==> src/rtl/irq_ctrl.sv <==
`default_nettype none
// ============================================================================
// Module   : irq_ctrl
// Brief    : Interrupt controller that latches, masks and prioritises sources
//            and hands the winning vector to the control unit. Define
//            IRQ_LEVEL_TRIG_EN for level-sensitive sources.
// Revision : 1.0 - initial release
// ============================================================================
module irq_ctrl #(
  parameter int          NUM_IRQ     = 8,
  parameter logic [15:0] VECTOR_BASE = 16'h0010
) (
  input  logic               I_clk,
  input  logic               I_reset,
  input  logic [NUM_IRQ-1:0] I_irq_lines,
  input  logic               I_irq_ack,
  input  logic               I_eoi,
  input  logic               I_mask_we,
  input  logic [NUM_IRQ-1:0] I_mask_data,
  output logic               O_irq_active,
  output logic [15:0]        O_irq_number,
  output logic               O_irq_number_valid,
  output logic [NUM_IRQ-1:0] O_mask,
  output logic [NUM_IRQ-1:0] O_pending,
  output logic               O_in_service
);

  localparam logic [1:0] c_IDLE    = 2'd0;
  localparam logic [1:0] c_VECTOR  = 2'd1;
  localparam logic [1:0] c_SERVICE = 2'd2;
  localparam int         c_IDX_W   = 5;

  logic [1:0]         r_state;
  logic [NUM_IRQ-1:0] r_pending;
  logic [NUM_IRQ-1:0] r_mask;
  logic [15:0]        r_irq_number;
  logic               r_irq_active;

  logic [NUM_IRQ-1:0] w_eligible;
  logic [c_IDX_W-1:0] w_sel_idx;
  logic               w_any;
  logic               w_take;

  assign w_eligible = r_pending & ~r_mask;
  assign w_any      = |w_eligible;

  // Scan from the top down so the lowest eligible index is the last written.
  always_comb begin
    w_sel_idx = '0;
    for (int i = NUM_IRQ - 1; i >= 0; i--) begin
      if (w_eligible[i]) w_sel_idx = c_IDX_W'(i);
    end
  end

  // An ack is honoured only while a request is visibly raised and a source
  // is still eligible (a late mask write may have withdrawn it).
  assign w_take = (r_state == c_IDLE) && I_irq_ack && r_irq_active && w_any;

`ifdef IRQ_LEVEL_TRIG_EN
  always_ff @(posedge I_clk) begin
    if (I_reset) r_pending <= '0;
    else         r_pending <= I_irq_lines;
  end
`else
  logic [NUM_IRQ-1:0] r_prev_lines;
  logic [NUM_IRQ-1:0] w_clear;

  assign w_clear = w_take ? (NUM_IRQ'(1) << w_sel_idx) : '0;

  // A fresh edge on the acknowledged line is OR-ed in after the clear, so it wins.
  always_ff @(posedge I_clk) begin
    if (I_reset) begin
      r_prev_lines <= '0;
      r_pending    <= '0;
    end else begin
      r_prev_lines <= I_irq_lines;
      r_pending    <= (r_pending & ~w_clear) | (I_irq_lines & ~r_prev_lines);
    end
  end
`endif

  always_ff @(posedge I_clk) begin
    if (I_reset) begin
      r_state      <= c_IDLE;
      r_mask       <= '1;
      r_irq_number <= '0;
      r_irq_active <= 1'b0;
    end else begin
      r_irq_active <= !w_take && (r_state == c_IDLE) && w_any;
      if (I_mask_we) r_mask <= I_mask_data;
      case (r_state)
        c_IDLE: begin
          if (w_take) begin
            r_state      <= c_VECTOR;
            r_irq_number <= VECTOR_BASE + 16'(w_sel_idx);
          end
        end
        c_VECTOR:  r_state <= c_SERVICE;
        c_SERVICE: if (I_eoi) r_state <= c_IDLE;
        default:   r_state <= c_IDLE;
      endcase
    end
  end

  assign O_irq_active       = r_irq_active;
  assign O_irq_number       = r_irq_number;
  assign O_irq_number_valid = (r_state == c_VECTOR);
  assign O_in_service       = (r_state == c_SERVICE);
  assign O_mask             = r_mask;
  assign O_pending          = r_pending;

endmodule
`default_nettype wire

==> config.mk <==
export PLATFORM = asap7
export DESIGN_NAME = irq_ctrl
export DESIGN_NICKNAME = d
export VERILOG_FILES = /design/src/rtl/irq_ctrl.sv
export SDC_FILE = /design/constraint.sdc
export NUM_CORES = 1
export LEC_CHECK = 0
export BUFFER_PORTS_ARGS = -buffer_cell BUFx2_ASAP7_75t_R
export CAP_MARGIN = 15
export CORE_UTILIZATION = 46
export CORNER = TC
export DETAILED_ROUTE_END_ITERATION = 7
export PLACE_DENSITY = 0.76
export SYNTH_ARGS = -nofsm -noshare
export SYNTH_HDL_FRONTEND = slang
export SYNTH_SLANG_ARGS = --single-unit
==> constraint.sdc <==
# times in ps, capacitances in fF
create_clock -name I_clk -period 200 [get_ports I_clk]
set_input_delay 30 -clock I_clk [delete_from_list [all_inputs] [get_ports I_clk]]
set_output_delay 30 -clock I_clk [all_outputs]
set_load 1 [all_outputs]
======== Word-level counts from Yosys, hierarchy flattened ========
Index checks and enable logic that the tools add are counted.
operators by class
  equality and inequality tests ........... 4
  reductions and logical operators ........ 10
  shifts and indexed selects .............. 1
  bitwise logic cells ..................... 7
  add/sub/neg operators ................... 1
  muxes and demuxes ....................... 12
operators with widths
  kind                   count
  $mux W5                7
  $and A8 B8 Y8          3
  $not A8 Y8             3
  $mux W8                1
  $or A8 B8 Y8           1
  $reduce_or A8 Y1       1
  $shl A1 B5 Y8 const A  1
  $add A5 B5 Y6 const A  1
  $pmux W2 S3            1
  $logic_and A1 B1 Y1    5
  $mux W2                2
  $ne A2 B2 Y1 const B   2
  $reduce_and A2 Y1      2
  $mux W3                1
  $eq A2 B1 Y1 const B   1
  $eq A2 B2 Y1 const B   1
  $logic_not A2 Y1       1
  $logic_not A1 Y1       1
word-level totals
  register bits after elaboration ......... 43
  input port bits ......................... 21
  output and inout bits ................... 35

======== Logic depth before layout (Yosys ltp) ========
Gate-level depths: netlist of the first run.
  depth after elaboration ................. 15
  mapped depth ............................ 5
  depth with buffers taken out ............ 5

======== Worst setup path after synthesis of the first run ========
Ideal clock, no wire load.
  path type ............................... flip-flop to flip-flop
  start point ............................. register r_pending[4] (netlist: O_pending[4])
  end point ............................... register r_irq_number[0] (netlist: O_irq_number[0])
  stages on the path, launching flop included .. 6
  arrival time ............................ 212.2 ps
  path buffers ............................ 0
  setup slack ............................. -32.4 ps
  path through ............................ DFFHQNx1 -> INVx3 -> AO22x1 -> OR4x1 -> NAND2x1 -> OA211x2
on the way
  cells in the longest elaborated chain, start to end .. 7
ends and longest elaborated chain
  element                 RTL line  text
  start, declared         34        logic [NUM_IRQ-1:0] r_pending;
  start signal, assigned  77        r_pending <= (r_pending & ~w_clear) | (I_irq_lines & ~r_prev_lines);
  $and A8 B8 Y8 *         44        assign w_eligible = r_pending & ~r_mask;
  $mux W5 (5 in series)   51        if (w_eligible[i]) w_sel_idx = c_IDX_W'(i);
  $add A5 B5 Y6           95        r_irq_number <= VECTOR_BASE + 16'(w_sel_idx);
  end signal, assigned    95
  end, declared           36        logic [15:0] r_irq_number;
Mark *: on every way between the ends. The rest lies on a longest branch, timed or not.
A chain may end at the register's enable or synchronous reset.

======== Final worst setup path of the first run ========
  start point ............................. register r_pending[0] (netlist: O_pending[0])
  end point ............................... register r_pending[4] (netlist: O_pending[4])
on the way
  cells in the longest elaborated chain, start to end .. 7
ends and longest elaborated chain
  element                                                      RTL line  text
  $and A8 B8 Y8 *                                              44
  $reduce_or A8 Y1 / $mux W5 (equally long branches)           45, 51
  $logic_and A1 B1 Y1 / $shl A1 B5 Y8 (equally long branches)  57, 68
  $mux W8 *                                                    68        assign w_clear = w_take ? (NUM_IRQ'(1) << w_sel_idx) : '0;
  $not A8 Y8 *                                                 77
  $and A8 B8 Y8 *                                              77
  $or A8 B8 Y8 *                                               77
Marked as above.

==> results summary, run 1 <==
The final critical-path setup slack came out at -24.1 ps. The fmax is 4460 MHz. The kind of capture point of the worst setup path is a flop. The repair_antennas step left the layout with diodes totalling 0. The number of remaining DRC errors came out at 0. The post-route fraction of the period consumed by the critical path is 1.12. Clock-pin slew was measured on the worst setup and hold paths at 32 ps.

Setup repair after global routing could not meet its margin everywhere. The routed wire length on M4 came out at 50 um. The area of all placed cells without fillers came out at 32.7 um2.

The count of cells along the worst register-to-register path came out at 6. After global routing the overflow that remains totals 0. The maximum count of clock buffers along a single path is 2.

The sink count of the clock tree came out at 31. The clock latency on the worst-skew pair is 51 ps. The count of different cell masters after synthesis is 28. The sequential share of the synthesized area came out at 0.425. The height of the die is 8.80 um.

The worst clock skew is 4.41 ps. The area share of the leading cell type in the synthesized netlist came out at 0.425. STA puts the critical path data arrival time at 274 ps. The flow ran to the end, but the final reports show violations.

After synthesis, the cell types taking the most area are DFFHQNx1_ASAP7_75t_R, AO21x1_ASAP7_75t_R, BUFx2_ASAP7_75t_R, NAND2x1_ASAP7_75t_R, AND2x2_ASAP7_75t_R. The fraction of final layout cells sized beyond drive strength 1 came out at 0.591. The largest vdd supply drop is 0.00421 V. The post-synth design cell area came out at 21.3 um2. By count the netlist is led by DFFHQNx1_ASAP7_75t_R, INVx1_ASAP7_75t_R, BUFx2_ASAP7_75t_R. The number of cells produced by synthesis came out at 171. The maximum level of the CTS H-tree came out at 2.

The worst relative slew slack came out at 0.684. The hold violation count in the final report came out at 0. The number of I/O port buffers came out at 43. The via density per instance came out at 5.61. The endpoint of the worst register-to-register path is O_pending[4]. The startpoint kind of the worst setup timing path is a flop. The detailed-route wire length is 467 um. Synthesis inferred 31 register bits. Routed signal wires occupy layers up through M5. The number of nets in the final layout came out at 296. The largest single stage delay on the critical path is 67 ps. The via count came out at 1819. The detail-routed net length per standard cell is 1.44 um. The half-perimeter wire length after detailed placement came out at 351 um. The peak fanout along the critical path is 4. The final core area utilization came out at 0.747. The number of clock buffers added by TritonCTS is 5. Summed over all nets, wire length on M3 after detailed routing comes to 223 um. The number of rows in the core area came out at 24.

The placeable core region came out at 43.7 um2. The most used flip-flop cell after synthesis is DFFHQNx1_ASAP7_75t_R. From synthesis to final layout, the design area changed by 53.5%. The die covers 77.4 um2.

The largest net degree at the start of global routing came out at 18. The initial cell density of the core is 0.486. The routability congestion estimate from global placement came out at 0.508. The pre-antenna-repair detailed-routing pass consisted of 3 iterations. The average size of a mapped cell came out at 0.124 um2. The standard cell area after detailed placement came out at 28.7 um2. The count of filler cells inserted in the layout is 236. The worst setup path is of the reg -> reg kind.

Measured along the x axis, the die boundary spans 8.80 um. The total number of yosys warnings is 1. The final setup violation count is 19.

The transition time at the pin with the least slew margin came out at 101 ps. The number of routed nets with antenna violations came out at 0. The final reports fail on negative setup slack.

The master of the slowest instance on the critical path is DFFHQNx1_ASAP7_75t_R. The dominant cell type by area after synthesis is DFFHQNx1_ASAP7_75t_R. The critical path starts at O_pending[0]. The class of the most critical hold timing path is in -> reg. The area taken by multi-input logic gates came out at 9.62 um2. In this run the worst setup path terminates at O_pending[4]. The setup slack of the worst register-to-register path is -24 ps. Counting flops with an async set or reset pin after synthesis yields a share of 0. TritonCTS built the clock tree. Clock tree synthesis selected as its root buffer the cell BUFx2_ASAP7_75t_R. The area taken by flip-flops and latches came out at 9.04 um2. Data on the critical path is required at its endpoint by 250 ps. The total I/O pin count is 56. The most instantiated library cell after synthesis is DFFHQNx1_ASAP7_75t_R.

The static leakage power is 33.8 nW. The post-layout minimum cycle time is 224 ps. The tool flagged a number of max-cap violations equal to 0. The power density over the cells came out at 15100 nW/um2. The global-route wire length before repair is 749 um.

The via count of the first global-routing pass came to 1781. The final-report max-slew violation count is 0. The worst register-to-register path begins at O_pending[0].

The global router's overall resource usage came out at 0.0756. The sum of routed wire segments on M2 is 172 um. The DRC marker count from the first detailed-route iteration is 15.

Traced cell by cell, the critical path runs through INVx3 -> AO22x2 -> BUFx6f -> OR4x1 -> AO32x1 -> AO21x1.
-- registers in the layout, indices dropped and copies added (netlist names) --
name,cells
O_mask,8
O_pending,8
r_prev_lines,8
O_irq_number,4
r_state,2
O_irq_active,1
-- metal layers --
layer  track usage  up-vias
M4          0.0370       29
M1               -      756
M2           0.148      931
M3           0.152      103
M5          0.0325        0
M6               0        0
M7               0        -
-- power breakdown --
group / total (mW) / leakage, nW / switching [mW] / internal (mW)
Clock: 0.159 / 1.33 / 0.0664 / 0.0930
Combinational: 0.129 / 25.5 / 0.0521 / 0.0773
Sequential: 0.204 / 6.96 / 0.00815 / 0.196
-- repair_timing --
item,CTS,global route
endpoints found under the hold margin,8,0
setup buffers,7,6
cloned,0,0
setup endpoints to repair,20,29
gates resized for setup,20,16
hold buffers,8,0
pin swaps,15,2
-- cells in the final DEF (no fill, tap or decap), drive strengths merged --
cell type | netlist | layout
OR4 | 3 | 3
AND4 | 2 | 2
AO221 | 1 | 1
AND5 | 1 | 1
OR3 | 3 | 3
NOR3 | 1 | 1
AND2 | 11 | 11
OA21 | 2 | 2
NOR2 | 5 | 5
OA222 | 1 | 1
TIELO | 1 | 12
OAI21 | 2 | 2
OA211 | 7 | 7
AO21 | 16 | 16
AO32 | 6 | 6
AND3 | 2 | 2
AOI21 | 2 | 2
AOI22 | 1 | 1
AO211 | 1 | 1
AO22 | 5 | 5
INV | 28 | 28
BUF | 17 | 111
OR2 | 10 | 10
NAND2 | 12 | 12
DFFHQN | 31 | 31
-- logic make-up after synthesis --
kind of cell / count (synthesis) / share of synthesized area
AND/OR/NAND/NOR: 50 / 0.214
buffers and inverters: 45 / 0.125
AO/OA/AOI/OAI: 44 / 0.234
flip-flops: 31 / 0.425
other: 1 / 0.00206
-- how the worst min path moves through the flow --
stage | from | to | slack, ps | cells after the start
final | I_reset | r_prev_lines[6] | 10 | 3
after detailed placement | r_prev_lines[5] | O_pending[5] | 53 | 1
after global placement | O_irq_number[4] | O_irq_number[4] | 53 | 1
after floorplan | I_irq_lines[4] | r_prev_lines[4] | 37 | 1
after CTS | I_reset | r_prev_lines[7] | 9 | 3
after global routing | I_reset | r_prev_lines[7] | 8 | 3
-- critical path: cells and delay by family, from the launching register on --
family	cells	cell delay, ps
compound gates	3	87
flops	1	67
buf+inv	2	32
simple gates	1	35
-- layout make-up --
class / count / area share
clock buffers: 8 / 0.0317
inverters: 28 / 0.0455
well taps: 48 / 0.0429
multi-input cells: 94 / 0.295
repair buffers: 103 / 0.292
tie cells: 12 / 0.0161
flip-flops and latches: 31 / 0.277
-- stage by stage --
step	TNS [ps]	hold slack [ps]	std cells	total power [mW]	setup WS, ps
finish	-230	10.5	324	0.493	-24.1
global route	-356	8.07	324	0.504	-28.3
CTS	-192	9.11	319	0.483	-19.8
detailed placement	-108	53.5	296	0.318	-17.2
global placement	-89.0	53.2	296	0.317	-14.9
floorplan	-128	37.0	182	0.272	-30.1
Note: power is estimated with default switching activity, not from simulation.
==> run 2: changes to the inputs <==
--- a/config.mk
+++ b/config.mk
@@ -11,6 +11,7 @@
 export CORNER = TC
 export DETAILED_ROUTE_END_ITERATION = 7
 export PLACE_DENSITY = 0.76
+export SETUP_SLACK_MARGIN = 30.0
 export SYNTH_ARGS = -nofsm -noshare
 export SYNTH_HDL_FRONTEND = slang
 export SYNTH_SLANG_ARGS = --single-unit
==> results summary, run 2 (synthesis gave the netlist of run 1 again) <==
Result of the run: complete, but fails checks (unchanged). Failing checks: negative setup slack (unchanged). The worst setup path startpoint is O_pending[7] (was O_pending[0]). The delay of the slowest cell on the worst path came out at 65 ps (was 67 ps). The required arrival time at the worst endpoint is 247 ps (was 250 ps). The total global routing overflow was 0 (unchanged).

The transition time at the pin with the least slew margin came out at 103 ps (was 101 ps). The sink count of the clock tree came out at 31 (unchanged). The commonest non-fill, non-tap cell in the layout is BUFx3_ASAP7_75t_R (unchanged). The DRC marker count from the first detailed-route iteration is 32 (was 15). The hold violation count in the final report came to 0 (unchanged). The die extent in x came out at 8.80 um (unchanged). The count of cells along the worst register-to-register path is 6 (unchanged). The pre-CTS setup slack is -26.1 ps (was -17.2 ps). The number of nets in the final layout came out at 309 (was 296).

The fmax is 4340 MHz (was 4460 MHz). The total M3 wirelength after detailed routing came out at 244 um (was 223 um). The maximum count of clock buffers along a single path came out at 2 (unchanged). The routed wire length on M4 is 54 um (was 50 um).

The number of violations of the max-capacitance limit is 0 (unchanged). Most used cells in the layout excluding fill and tap cells: BUFx3_ASAP7_75t_R, BUFx2_ASAP7_75t_R, DFFHQNx1_ASAP7_75t_R, BUFx6f_ASAP7_75t_R, AO21x1_ASAP7_75t_R (unchanged). The fraction of final layout cells sized beyond drive strength 1 came to 0.615 (was 0.591). The maximum level of the CTS H-tree is 2 (unchanged).

The final setup violation count is 18 (was 19). The routability congestion estimate from global placement is 0.492 (was 0.508). The M4 track demand over resource in global routing is 0.0488 (was 0.0370). The final critical-path setup slack came out at -30.4 ps (was -24.1 ps). The number of routed nets with antenna violations is 0 (unchanged).

The worst hold margin came to 12.6 ps (was 10.5 ps). The power density over the cells is 13700 nW/um2 (was 15100 nW/um2). The number of remaining DRC errors came out at 0 (unchanged).

The placed cell count is 296 (unchanged). The clock tree from TritonCTS is done (unchanged). The count of filler cells inserted in the layout came out at 205 (was 236). The final non-filler cell total is 336 (was 324). The number of detailed-routing iterations run before antenna repair came out at 3 (unchanged). The master of the slowest instance on the critical path is DFFHQNx1_ASAP7_75t_R (unchanged). The post-route fraction of the period consumed by the critical path came to 1.15 (was 1.12). The placeable core region came out at 43.7 um2 (unchanged).

The cell that appears most often on the critical path is OA211x2_ASAP7_75t_R. The kind of capture point of the worst setup path is a flop (unchanged). The area taken by multi-input logic gates came out at 9.62 um2 (unchanged). The root cell of the clock tree is BUFx2_ASAP7_75t_R (unchanged). The via count of the first global-routing pass is 1885 (was 1781).

The fraction of M3 tracks used by global routing came out at 0.174 (was 0.152). The static leakage power is 37.0 nW (was 33.8 nW). The clock buffer count from CTS came out at 5 (unchanged).

The startpoint kind of the worst setup timing path was a flop (unchanged). The clock input transition at the sequential cells of the worst setup and hold paths was 29 ps (was 32 ps). Setup repair after global routing missed its margin: yes (unchanged). The total I/O pin count is 56 (unchanged). The signed area change from the synthesized netlist to the final layout came to 60.1% (was 53.5%). The global-route wire length before repair is 798 um (was 749 um). The height of the die was 8.80 um (unchanged).

The origin of the critical flop-to-flop path was O_pending[7] (was O_pending[0]). The layer carrying the most global-route usage is M3 (unchanged). The floorplan die area came out at 77.4 um2 (unchanged). The initial cell density of the core is 0.486 (unchanged). The critical path class is reg -> reg (unchanged). The final-report max-slew violation count is 0 (unchanged). The via count was 1870 (was 1819). Worst path cell trace: INVx3 -> BUFx6f -> OA211x2 -> OA211x2 -> AO32x1 -> AO21x1 (was INVx3 -> AO22x2 -> BUFx6f -> OR4x1 -> AO32x1 -> AO21x1). The M2 usage in global routing is 0.144 (was 0.148). The origin of the worst min-delay path is I_irq_lines[0] (was I_reset). The peak fanout along the critical path is 2 (was 4). The sum of routed wire segments on M2 is 164 um (was 172 um). The data arrival time at the worst-slack endpoint came to 277 ps (was 274 ps).

The clock latency on the worst-skew pair came to 51 ps (about the same). The worst clock skew was 4.48 ps (was 4.41 ps). The via density per instance was 5.57 (was 5.61). The count of cells along the worst hold path came out at 3 (unchanged). The number of rows in the core area is 24 (unchanged). The worst relative slew slack came out at 0.678 (was 0.684).

The largest net degree at the start of global routing is 18 (unchanged). The largest vdd supply drop is 0.00356 V (was 0.00421 V). The class of the most critical hold timing path was in -> reg (unchanged). The half-perimeter wire length after detailed placement is 347 um (was 351 um). The post-layout minimum cycle time is 230 ps (was 224 ps). The detailed-route wire length came out at 485 um (was 467 um).

The area taken by flip-flops and latches is 9.04 um2 (unchanged). The detail-routed net length per standard cell is 1.44 um (about the same). The number of diodes came out at 0 (unchanged). The global router's overall resource usage came to 0.0822 (was 0.0756). The number of I/O port buffers is 43 (unchanged).
==> run 2: cell type report <==
class / instances / share of cell area
Tap cell: 48 / 0.0411
Clock buffer: 7 / 0.0201
Sequential cell: 31 / 0.265
Tie cell: 12 / 0.0154
Inverter: 28 / 0.0449
Timing Repair Buffer: 116 / 0.330
Multi-Input combinational cell: 94 / 0.283
==> run 2: critical path: cells and delay by family, from the launching register on <==
kind                   cells  cell delay (ps)
AOI/OAI and AO/OA          4              131
buffers and inverters      2               30
DFF                        1               65
==> run 2: stage by stage <==
step | power [mW] | setup TNS [ps] | util | cell area (um2)
2_1_floorplan | 0.272 | -127 | - | 21.8
3_3_place_gp | 0.315 | -92.8 | 0.657 | 28.8
3_5_place_dp | 0.316 | -107 | 0.657 | 28.8
4_1_cts | 0.454 | -189 | 0.752 | 32.9
5_1_grt | 0.478 | -353 | 0.779 | 34.1
6_report | 0.465 | -219 | 0.779 | 34.1
==> run 2: what timing repair did <==
item | in CTS | in global routing
endpoints found under the setup margin | 35 | 37
setup buffers | 15 | 10
endpoints found under the hold margin | 8 | 0
pin swaps | 12 | 7
resized for setup | 46 | 10
hold buffers | 8 | 0
==> run 2: power breakdown <==
part / internal [mW] / switching (mW)
Sequential: 0.196 / 0.00793
Combinational: 0.0899 / 0.0559
Clock: 0.0553 / 0.0598
Total: 0.342 / 0.124
==> run 2: final timing paths <==
path | to | slack [ps]
max | O_pending[6] | -30
min | r_prev_lines[0] | 13
max reg2reg | O_pending[6] | -30
min reg2reg | O_pending[2] | 53
==> run 2: layer usage <==
layer / vias to the layer above / part of all wire
M1: 781 / -
M2: 950 / 0.34
M3: 105 / 0.50
M4: 34 / 0.11
M5: 0 / 0.045
M6: 0 / 0
M7: - / 0
==> run 3: changes to the inputs <==
--- a/config.mk
+++ b/config.mk
@@ -7,10 +7,11 @@
 export LEC_CHECK = 0
 export BUFFER_PORTS_ARGS = -buffer_cell BUFx2_ASAP7_75t_R
 export CAP_MARGIN = 15
-export CORE_UTILIZATION = 46
+export CORE_MARGIN = 2.5
+export CORE_UTILIZATION = 55
 export CORNER = TC
 export DETAILED_ROUTE_END_ITERATION = 7
-export PLACE_DENSITY = 0.76
+export PLACE_DENSITY = 0.85
 export SETUP_SLACK_MARGIN = 30.0
 export SYNTH_ARGS = -nofsm -noshare
 export SYNTH_HDL_FRONTEND = slang
==> constraint.sdc (replaced) <==
# times in ps, capacitances in fF
create_clock -name I_clk -period 270 [get_ports I_clk]
set_input_delay 40.5 -clock I_clk [delete_from_list [all_inputs] [get_ports I_clk]]
set_output_delay 40.5 -clock I_clk [all_outputs]
set_load 1 [all_outputs]
==> results summary, run 3 (synthesis gave the netlist of run 1 again) <==
Result of the run: finished, final reports clean (was complete, but fails checks). The via count came out at 1586 (was 1870). The detail-routed net length per standard cell came out at 1.74 um (was 1.44 um). The number of nets in the final layout is 244 (was 309). The fmax is 4210 MHz (was 4340 MHz). The signed area change from the synthesized netlist to the final layout is 23.6% (was 60.1%). The number of routed nets with antenna violations is 0 (unchanged).

The fraction of final layout cells sized beyond drive strength 1 is 0.464 (was 0.615). The die extent in x is 11.2 um (was 8.80 um). The hold violation count in the final report is 0 (unchanged). The pre-CTS setup slack came out at 28.1 ps (was -26.1 ps). The sink count of the clock tree was 31 (unchanged). Worst path cell trace: INVx3 -> AO22x2 -> OR4x1 -> NAND2x1 -> OA211x2 (was INVx3 -> BUFx6f -> OA211x2 -> OA211x2 -> AO32x1 -> AO21x1). The required arrival time at the worst endpoint came out at 311 ps (was 247 ps). The maximum level of the CTS H-tree is 2 (unchanged).

The placeable core region is 36.6 um2 (was 43.7 um2). The post-layout minimum cycle time is 238 ps (was 230 ps). The peak fanout along the critical path is 5 (was 2). The worst relative slew slack came out at 0.620 (was 0.678). The routability congestion estimate from global placement came to 0.490 (was 0.492). The static leakage power was 22.8 nW (was 37.0 nW). The worst clock skew is 3.93 ps (was 4.48 ps).

The number of hold buffers added after CTS came to 0 (was 8). The startpoint kind of the worst setup timing path is a flop (unchanged). The root cell of the clock tree was BUFx2_ASAP7_75t_R (unchanged).

The delay of the slowest cell on the worst path was 73 ps (was 65 ps). The area of all placed cells without fillers is 26.3 um2 (was 34.1 um2). The standard cell area after detailed placement is 25.3 um2 (was 28.8 um2). The global router's overall resource usage came out at 0.0458 (was 0.0822). The critical path class is reg -> reg (unchanged). The clock latency on the worst-skew pair was 49 ps (was 51 ps). The clock input transition at the sequential cells of the worst setup and hold paths was 28 ps (was 29 ps). The final critical-path setup slack is 32.3 ps (was -30.4 ps).

The maximum count of clock buffers along a single path is 2 (unchanged). The accumulated negative setup slack is 0 ps (was -219 ps). The number of rows in the core area came to 22 (was 24).

The DRC marker count from the first detailed-route iteration is 10 (was 32). The height of the die is 11.2 um (was 8.80 um). The final-report max-slew violation count came out at 0 (unchanged). The half-perimeter wire length after detailed placement came out at 399 um (was 347 um).

The transition time at the pin with the least slew margin was 122 ps (was 103 ps). The floorplan die area is 126 um2 (was 77.4 um2). The clock buffer count from CTS is 5 (unchanged). The detailed-route wire length is 466 um (was 485 um). The worst hold margin is 7.82 ps (was 12.6 ps). The initial cell density of the core was 0.582 (was 0.486).

The number of I/O port buffers is 43 (unchanged). The number of remaining DRC errors came out at 0 (unchanged). The kind of capture point of the worst setup path is a flop (unchanged). The largest vdd supply drop is 0.00314 V (was 0.00356 V). The class of the most critical hold timing path is in -> reg (unchanged). The final setup violation count came out at 0 (was 18). The power density over the cells came out at 11100 nW/um2 (was 13700 nW/um2). The via density per instance came out at 5.92 (was 5.57). The number of violations of the max-capacitance limit came to 0 (unchanged). The total I/O pin count is 56 (unchanged). The via count of the first global-routing pass is 1515 (was 1885).

The post-route fraction of the period consumed by the critical path came to 0.880 (was 1.15). The number of detailed-routing iterations run before antenna repair is 2 (was 3). The number of diodes is 0 (unchanged). The master of the slowest instance on the critical path is DFFHQNx1_ASAP7_75t_R (unchanged). The total global routing overflow came out at 0 (unchanged). Setup repair after global routing missed its margin: yes (unchanged). The largest net degree at the start of global routing is 17 (was 18). The global-route wire length before repair is 717 um (was 798 um). The clock tree from TritonCTS is done (unchanged). The data arrival time at the worst-slack endpoint was 279 ps (was 277 ps). The commonest non-fill, non-tap cell in the layout is BUFx2_ASAP7_75t_R (was BUFx3_ASAP7_75t_R).

Most used cells in the layout excluding fill and tap cells: BUFx2_ASAP7_75t_R, DFFHQNx1_ASAP7_75t_R, INVx1_ASAP7_75t_R, AO21x1_ASAP7_75t_R (was BUFx3_ASAP7_75t_R, BUFx2_ASAP7_75t_R, DFFHQNx1_ASAP7_75t_R, BUFx6f_ASAP7_75t_R, AO21x1_ASAP7_75t_R).
[run 3: changes by cell type in the layout (fill, tap and decap cells not counted), moves of 6 or more]
| cell | delta |
|---|---|
| BUFx2_ASAP7_75t_R | +16 |
| BUFx3_ASAP7_75t_R | -54 |
| BUFx6f_ASAP7_75t_R | -26 |
| INVx1_ASAP7_75t_R | +7 |
| INVx2_ASAP7_75t_R | -6 |
[run 3: worst paths after layout]
| kind | startpoint | to | slack (ps) | cells past startpoint |
|---|---|---|---|---|
| worst max-delay path | O_pending[7] | O_irq_number[0] | 32 | 5 |
| worst min-delay path | I_irq_lines[6] | r_prev_lines[6] | 8 | 2 |
| worst max register to register | O_pending[7] | O_irq_number[0] | 32 | 5 |
| worst min register to register | O_irq_number[4] | O_irq_number[4] | 53 | 1 |
[run 3: cell type report]
class | instances | area (um2)
fill | 205 | 10.3
tap | 44 | 1.28
sequential | 31 | 9.04
inverter | 28 | 1.41
timing repair buffer | 51 | 3.83
tie | 12 | 0.525
multi-input combinational | 94 | 9.54
clock buffer | 8 | 0.671
[run 3: stage by stage]
step                      cells  utilization  total power, mW
after floorplan             182            -            0.201
after global placement      256        0.691            0.216
after detailed placement    256        0.691            0.217
after CTS                   266        0.715            0.292
after global routing        268        0.719            0.301
final                       268        0.719            0.292
[run 3: power by group]
part           leakage (nW)  switching, mW  internal [mW]  total, mW
logic                  15.1         0.0301         0.0299     0.0600
registers              6.96        0.00744          0.145      0.153
clock network         0.682         0.0428         0.0358     0.0786
[run 3: what timing repair did]
item | in CTS | in global routing
endpoints found under the setup margin | 2 | 4
resized for setup | 0 | 0
setup buffers | 2 | 2
[run 3: worst max-delay path: cells and delay by family (launching register included)]
| family | cells | cell delay, ps |
|---|---|---|
| and+or+nand+nor | 2 | 79 |
| AOI/OAI and AO/OA | 2 | 63 |
| DFF | 1 | 73 |
| buffers and inverters | 1 | 13 |
[run 3: layer usage]
metal  wire length, um  part of all wire  vias up  track usage
M1                   -                 -      652            -
M2                 152              0.33      797       0.0764
M3                 208              0.45      100       0.0850
M4                  72              0.15       37       0.0395
M5                  33             0.071        0       0.0262
M6                   0                 0        0            0
M7                   0                 0        -            0
